## config.mk

```make
export PLATFORM = ihp-sg13g2
export DESIGN_NAME = serial_adder
export DESIGN_NICKNAME = d
export VERILOG_FILES = /design/src/rtl/serial_adder_pkg.sv /design/src/rtl/serial_adder_fa_cell.sv /design/src/rtl/serial_adder.sv
export SDC_FILE = /design/constraint.sdc
export NUM_CORES = 1
export LEC_CHECK = 0
export ABC_CLOCK_PERIOD_IN_PS = 900
export BUFFER_PORTS_ARGS = -buffer_cell sg13g2_buf_2
export CAP_MARGIN = 40
export CORE_ASPECT_RATIO = 0.8
export CORE_MARGIN = 24
export CORE_UTILIZATION = 50
export DETAILED_ROUTE_END_ITERATION = 8
export PLACE_DENSITY = 0.77
export SYNTH_ARGS = -nofsm -noshare
export SYNTH_HDL_FRONTEND = slang
export SYNTH_HIERARCHICAL = 1
export SYNTH_SLANG_ARGS = --single-unit
export TNS_END_PERCENT = 10
```

## constraint.sdc

```tcl
create_clock -name clk -period 0.9 [get_ports clk]
set_input_delay 0 -clock clk [delete_from_list [all_inputs] [get_ports clk]]
set_output_delay 0 -clock clk [all_outputs]
set_load 0.01 [all_outputs]
```

## src/rtl/serial_adder_pkg.sv

```systemverilog
// Shared types and constants for the bit-serial adder.
package serial_adder_pkg;

  typedef enum logic [1:0] {S_IDLE, S_RUN, S_FIN} state_t;

  localparam int MAX_WIDTH = 64;

  // Bit counter width; a 1-bit adder still needs a 1-bit counter.
  function automatic int cnt_width(input int w);
    return (w > 1) ? $clog2(w) : 1;
  endfunction

endpackage

```

## src/rtl/serial_adder_fa_cell.sv

```systemverilog
// Gate-level full adder: two half adders plus an OR for the carry.
module fa_cell (
  input  logic a,
  input  logic b,
  input  logic ci,
  output logic s,
  output logic co
);

  wire p, g1, g2;

  xor u_x1 (p, a, b);
  and u_a1 (g1, a, b);
  xor u_x2 (s, p, ci);
  and u_a2 (g2, p, ci);
  or  u_o1 (co, g1, g2);

endmodule

```

## src/rtl/serial_adder.sv

```systemverilog
// Bit-serial adder, LSB first, with START/BUSY/DONE handshake.
// Optional subtract mode (SUB port) enabled by defining SERIAL_ADDER_SUB_EN.
//   state  | meaning
//   S_IDLE | waiting for start; sum/cout hold last result
//   S_RUN  | one result bit per clock through the FA cell
//   S_FIN  | done pulse; result valid
module serial_adder
  import serial_adder_pkg::*;
#(
  parameter int WIDTH = 8
) (
  input  logic             clk,
  input  logic             rst,
  input  logic             start,
  input  logic [WIDTH-1:0] a,
  input  logic [WIDTH-1:0] b,
  input  logic             cin,
`ifdef SERIAL_ADDER_SUB_EN
  input  logic             sub,
`endif
  output logic             busy,
  output logic             done,
  output logic [WIDTH-1:0] sum,
  output logic             cout
);

  localparam int CW = cnt_width(WIDTH);

  state_t           state, state_nx;
  logic [CW-1:0]    cnt;
  logic             carry;
  logic [WIDTH-1:0] a_sr, b_sr, sum_sr, sum_q, s_msb, sum_shift;
  logic             cout_q;
  logic             b_bit, s_bit, c_bit, carry_init, last_bit;

`ifdef SERIAL_ADDER_SUB_EN
  logic sub_q;

  // Subtract as A + ~B + 1; cin is ignored in this mode.
  assign b_bit      = b_sr[0] ^ sub_q;
  assign carry_init = sub ? 1'b1 : cin;
`else
  assign b_bit      = b_sr[0];
  assign carry_init = cin;
`endif

  fa_cell u_fa (
    .a  (a_sr[0]),
    .b  (b_bit),
    .ci (carry),
    .s  (s_bit),
    .co (c_bit)
  );

  assign last_bit = (cnt == CW'(WIDTH - 1));

  always_comb begin
    s_msb            = '0;
    s_msb[WIDTH-1]   = s_bit;
    sum_shift        = (sum_sr >> 1) | s_msb;
  end

  always_ff @(posedge clk or posedge rst) begin
    if (rst) state <= S_IDLE;
    else     state <= state_nx;
  end

  always_comb begin
    state_nx = state;
    busy     = 1'b0;
    done     = 1'b0;
    case (state)
      S_IDLE: if (start) state_nx = S_RUN;
      S_RUN: begin
        busy = 1'b1;
        if (last_bit) state_nx = S_FIN;
      end
      S_FIN: begin
        busy     = 1'b1;
        done     = 1'b1;
        state_nx = S_IDLE;
      end
      default: state_nx = S_IDLE;
    endcase
  end

  always_ff @(posedge clk or posedge rst) begin
    if (rst) begin
      cnt    <= '0;
      carry  <= 1'b0;
      a_sr   <= '0;
      b_sr   <= '0;
      sum_sr <= '0;
      sum_q  <= '0;
      cout_q <= 1'b0;
`ifdef SERIAL_ADDER_SUB_EN
      sub_q  <= 1'b0;
`endif
    end else begin
      case (state)
        S_IDLE: if (start) begin
          a_sr  <= a;
          b_sr  <= b;
          carry <= carry_init;
          cnt   <= '0;
`ifdef SERIAL_ADDER_SUB_EN
          sub_q <= sub;
`endif
        end
        S_RUN: begin
          a_sr   <= a_sr >> 1;
          b_sr   <= b_sr >> 1;
          sum_sr <= sum_shift;
          carry  <= c_bit;
          cnt    <= cnt + 1'b1;
          // Outputs load on the edge that enters FIN so they are valid with done.
          if (last_bit) begin
            sum_q  <= sum_shift;
            cout_q <= c_bit;
          end
        end
        default: ;
      endcase
    end
  end

  assign sum  = sum_q;
  assign cout = cout_q;

endmodule

```

==> impl_metrics.json, run 1 <==
{
  "instances_no_fill": 177,
  "antenna_left": 0,
  "finalCritPeriodShare": 0.963,
  "hold_violations": 0,
  "io_buffer_count": 30,
  "tapCellCount": 0,
  "totalWireLength_um": 5070,
  "muxShareOfSynthArea": 0.268,
  "holdWs_ps": 45.0,
  "cts-root-buf": "buf_4",
  "synth_nets": 143,
  "multi_input_area_um2": 1120,
  "synth_compound_area_frac": 0.0310,
  "grt_overflow": 0,
  "worstPathMaxFanout": 4,
  "max_stage_delay_ps": 210,
  "synth_seq_cells": 38,
  "required_ps": 1010,
  "dr_total_vias": 1031,
  "finClkSkew_ps": 4.04,
  "place_inst": 165,
  "slew_headroom": 0.908,
  "first_global_vias": 1243,
  "end_kind": "flip-flop",
  "start_util": 0.529,
  "num_antenna_cells": 0,
  "dieArea_um2": 16500,
  "numCtsBuffers": 9,
  "final.fill_count": 285,
  "syn-cell-area_um2": 3220,
  "grt_setup_unrepaired": "true",
  "crit_type": "reg -> reg",
  "finalSetupTns_ps": 0,
  "ys_seq_area_frac": 0.579,
  "status": "completed",
  "synth_comb_area_leader": "multiplexers",
  "vdd_drop_max_mv": 7.69,
  "syn2layout_area_growth_pct": 14.4,
  "min_path_type": "in -> reg",
  "synth.avg_cell_area_um2": 26.1,
  "antenna_found_initial": 0,
  "final_max_slew_viol_count": 0,
  "synthSimpleGateAreaFrac": 0.0372,
  "clock.fmax_ghz": 1.15,
  "clk_path_buf_depth": 2,
  "synthXorXnorAreaFrac": 0.0135,
  "htreeDepth": 3,
  "setup_viol": 0,
  "groute.usage.overall": 0.0456,
  "cts_tree": "done",
  "dp_hpwl_um": 4000,
  "max-cap-violations": 0,
  "clock_latency_ps": 220,
  "regArea_um2": 1860,
  "drv_fanout": 0,
  "worst_pin_slew_ps": 232,
  "path_buf_inv": 1,
  "die_y_um": 120,
  "cts.clk_slew.worst_paths_ps": 40,
  "cts_setup_buffers": 0,
  "nets": 197,
  "die_w_um": 138,
  "drtPass1Iterations": 4,
  "ys_types": 19,
  "drt_iter0_markers": 49,
  "crit_arrival_ps": 970,
  "drcViolationCount": 0,
  "syn_inst": 123,
  "crit_slowest_cell": "dfrbpq_1",
  "crit_chain": "nand2b_2 > buf_2 > mux2_2 > mux2_1",
  "pin_count": 31,
  "rows": 18,
  "critPathLaunchType": "flip-flop",
  "post-route-min-period_ps": 866,
  "wl_per_cell_um": 28.6,
  "via_per_inst": 5.82,
  "gp_congestion": 0.528,
  "grt_first_pass_wirelength_um": 8100,
  "cp_top_family": "multiplexers",
  "powerDensity_nw_per_um2": 1730,
  "yosysWarnings": 4,
  "cts_sinks": 38,
  "power_leakage_nw": 180,
  "grt_max_degree": 9,
  "drive_gt1_frac": 0.316,
  "utilization": 0.605,
  "coreArea_um2": 6070
}
[cell usage in the layout, fill, tap and decap left out]
cell type      instances
buf_8                  5
buf_1                  9
buf_2                 33
nand4_1                1
nand2b_1               1
nand2b_2               1
o21ai_1                5
a22oi_1                3
xnor2_1                2
dlygate4sd3_1          1
a21o_1                 1
xor2_1                 1
nor2_1                 6
dfrbpq_2               1
buf_4                 11
inv_1                  6
nor2_2                 1
dfrbpq_1              37
nor2b_1                1
mux2_2                 4
nand2_1                3
a21oi_1                1
mux2_1                43
[area by class of cell]
| class | instances | area share |
|---|---|---|
| flip-flops and latches | 38 | 0.507 |
| multi-input cells | 74 | 0.305 |
| repair buffers | 50 | 0.144 |
| clock buffers | 9 | 0.0355 |
| inverters | 4 | 0.00592 |
| clock inverters | 2 | 0.00296 |
[worst paths after layout]
| kind | startpoint | endpoint | slack (ps) | depth (start not counted) |
|---|---|---|---|---|
| worst max-delay path | state[1] | carry | 30 | 4 |
| worst min-delay path | a[7] | a_sr[7] | 50 | 3 |
| worst max register to register | state[1] | carry | 30 | 4 |
| worst min register to register | sum[0] | sum[0] | 320 | 1 |
| max in group asynchronous | rst | a_sr[1] | 490 | 4 |
| min in group asynchronous | rst | sum[7] | 100 | 2 |
[state kept, by name, summed over array words and instances (netlist names)]
| name | count |
|---|---|
| sum_sr | 7 |
| state | 2 |
| carry | 1 |
| cnt | 3 |
| a_sr | 8 |
| b_sr | 8 |
| cout | 1 |
| sum | 8 |
[power by group]
part / total [mW] / switching [mW] / internal [mW]
Sequential: 3.63 / 0.276 / 3.35
Clock: 0.738 / 0.365 / 0.372
Combinational: 2.01 / 0.708 / 1.30
Total: 6.37 / 1.35 / 5.02
[synthesized netlist by cell type]
| cell type | number | share of area |
|---|---|---|
| mux2_1 | 43 | 0.24 |
| dfrbpq_1 | 38 | 0.58 |
| nor2_1 | 6 | 0.014 |
| buf_8 | 5 | 0.037 |
| o21ai_1 | 5 | 0.014 |
| inv_1 | 4 | 0.0068 |
| mux2_2 | 4 | 0.025 |
| a22oi_1 | 3 | 0.010 |
| nand2_1 | 3 | 0.0068 |
| buf_16 | 2 | 0.028 |
| xnor2_1 | 2 | 0.0090 |
| a21o_1 | 1 | 0.0040 |
| a21oi_1 | 1 | 0.0028 |
| nand2b_1 | 1 | 0.0028 |
| nand2b_2 | 1 | 0.0045 |
| nand4_1 | 1 | 0.0034 |
| nor2_2 | 1 | 0.0034 |
| nor2b_1 | 1 | 0.0028 |
| xor2_1 | 1 | 0.0045 |
[per-layer routing]
metal | global-route usage | vias to the layer above | part of all wire | wire length, µm
Metal1 | - | 572 | - | -
Metal2 | 0.116 | 457 | 0.55 | 2810
Metal3 | 0.0722 | 2 | 0.45 | 2260
Metal4 | 0 | 0 | 0.00059 | 3
Metal5 | 0 | - | 0 | 0
[logic make-up after synthesis]
family                    after synthesis
AOI/OAI and AO/OA                      10
and+or+nand+nor                        14
muxes                                  47
xor gates and xnor gates                3
buffers and inverters                  11
DFF                                    38
[worst reg2reg max path, stage delays in order (launching register included)]
cell	delay [ps]
dfrbpq_1	210
nand2b_2	130
buf_2	120
mux2_2	190
mux2_1	110
[stage by stage]
step           power, mW  cell area, µm²  setup slack, ps
2_1_floorplan       5.27            3220             8.78
3_3_place_gp        5.58            3510             61.4
3_5_place_dp        5.67            3510             18.3
4_1_cts             6.42            3650             12.0
5_1_grt             6.74            3680            -6.94
6_report            6.37            3680             33.7
[what timing repair did]
item,in CTS,in global routing
endpoints found under the setup margin,0,25
endpoints found under the hold margin,0,1
hold buffers,0,1
resized for setup,0,4
No activity file was read; power rests on OpenSTA's default activity.
==> inputs of run 2 (changes only) <==
ABC_CLOCK_PERIOD_IN_PS = 1100   (was 900)
CORE_UTILIZATION = 60   (was 50)
PLACE_DENSITY = 0.87   (was 0.77)
clock period = 1.1 ns   (was 0.9 ns; I/O delays follow)
==> impl_metrics.json, run 2 (synthesis gave the netlist of run 1 again) <==
{
  "status": "completed",
  "vdd_drop_max_mv": 7.84,
  "gr-usage-metal2": 0.136,
  "totalWireLength_um": 4900,
  "most-common-layout-cells": "mux2_1 (43), dfrbpq_1 (37), buf_2 (33)",
  "num_antenna_cells": 0,
  "p_switching_mw": 1.09,
  "post-route-min-period_ps": 1010,
  "rows": 16,
  "worstReg2RegStart": "state[0]",
  "syn2layout_area_growth_pct": 11.9,
  "nets": 196,
  "stdcell_area_um2": 3600,
  "cts_tree": "done",
  "final.fill_count": 210,
  "min_path_type": "in -> reg",
  "metal3_usage": 0.0755,
  "cell_internal_pwr_mw": 3.99,
  "clock_latency_ps": 220,
  "drtPass1Iterations": 4,
  "coreArea_um2": 4940,
  "via_per_inst": 6.05,
  "crit_path_end": "sum[7]",
  "grt_max_degree": 9,
  "numCtsBuffers": 9,
  "gp_congestion": 0.501,
  "clk_path_buf_depth": 2,
  "slew_headroom": 0.911,
  "tapCellCount": 0,
  "drive_gt1_frac": 0.290,
  "power_leakage_nw": 108,
  "combPwrFrac": 0.289,
  "drcViolationCount": 0,
  "worstPathMaxFanout": 8,
  "finalCritPeriodShare": 0.919,
  "setup_viol": 0,
  "wl_per_cell_um": 27.8,
  "end_kind": "flip-flop",
  "grt_busiest_layer": "Metal2",
  "cts-root-buf": "buf_4",
  "htreeDepth": 3,
  "cts_sinks": 38,
  "dr_total_vias": 1064,
  "start_util": 0.651,
  "holdPathStages": 3,
  "required_ps": 1190,
  "grt_overflow": 0,
  "crit_arrival_ps": 1110,
  "placedInstanceArea_um2": 3430,
  "cts_setup_buffers": 0,
  "seq_power_share": 0.592,
  "grt_setup_unrepaired": "false",
  "max-cap-violations": 0,
  "pin_count": 31,
  "drv_fanout": 0,
  "antenna_left": 0,
  "dp_hpwl_um": 3890,
  "critPathLaunchType": "flip-flop",
  "crit_start": "state[0]",
  "crit_type": "reg -> reg",
  "die_y_um": 113,
  "reg2reg_to": "sum[7]",
  "die_w_um": 130,
  "worst_pin_slew_ps": 222,
  "hp-start": "a[7]",
  "clock.fmax_ghz": 0.990,
  "dieArea_um2": 14700,
  "rr_worst_depth": 4,
  "finClkSkew_ps": 4.55,
  "io_buffer_count": 30,
  "cts.clk_slew.worst_paths_ps": 40,
  "grt_first_pass_wirelength_um": 8060,
  "final_max_slew_viol_count": 0,
  "antenna_found_initial": 0,
  "utilization": 0.729,
  "clkPwrFrac": 0.119,
  "hold_violations": 0,
  "reg2reg_slack_ps": 90,
  "drt_iter0_markers": 89,
  "grt_util_metal4": 0,
  "switching_share": 0.215,
  "finalSetupTns_ps": 0,
  "groute.usage.overall": 0.0508,
  "first_global_vias": 1211,
  "final_common_cell": "mux2_1",
  "powerDensity_nw_per_um2": 1410
}
-- run 2: power groups by stage --
| stage | registers (mW) | logic, mW | clock network, mW |
|---|---|---|---|
| after floorplan | 2.97 | 1.34 | 0 |
| after global placement | 3.01 | 1.42 | 0 |
| after detailed placement | 3.03 | 1.48 | 0 |
| after CTS | 3.01 | 1.49 | 0.622 |
| after global routing | 3.07 | 1.62 | 0.684 |
| final | 3.01 | 1.47 | 0.607 |
-- run 2: what timing repair did --
action                     CTS  global route
hold endpoints to repair     1             0
resized for setup            0             2
setup endpoints to repair    0            20
hold buffers                 1             0
-- run 2: how the worst min path moves through the flow --
stage,endpoint,slack [ps]
2_1_floorplan,a_sr[7],150
3_3_place_gp,b_sr[7],220
3_5_place_dp,b_sr[7],230
4_1_cts,a_sr[7],50
5_1_grt,a_sr[7],40
6_report,a_sr[7],50
-- run 2: layout make-up --
cell class,count,area [µm²],area share
flip-flops and latches,38,1860,0.518
multi-input cells,74,1120,0.312
repair buffers,49,448,0.125
clock buffers,9,131,0.0363
inverters,4,21.8,0.00605
clock inverters,2,10.9,0.00303
-- run 2: through the flow --
step	setup WS, ps	power (mW)	hold WS (ps)	instances
floorplan	209	4.31	148	123
global placement	97.4	4.42	219	164
detailed placement	35.6	4.51	232	164
CTS	21.0	5.12	45.1	176
global route	33.6	5.37	38.1	176
finish	89.4	5.08	53.5	176
-- run 2: layer usage --
metal   part of all wire  routed length, µm  up-vias
Metal5                 0                  0        -
Metal1                 -                  -      569
Metal4             0.022                110        0
Metal3              0.43               2090       18
Metal2              0.55               2690      477
-- run 2: worst max-delay path: stages, from the launching register on --
cell      delay [ps]
dfrbpq_2         240
nand4_1          170
nor2_2           100
buf_2            170
mux2_1           200
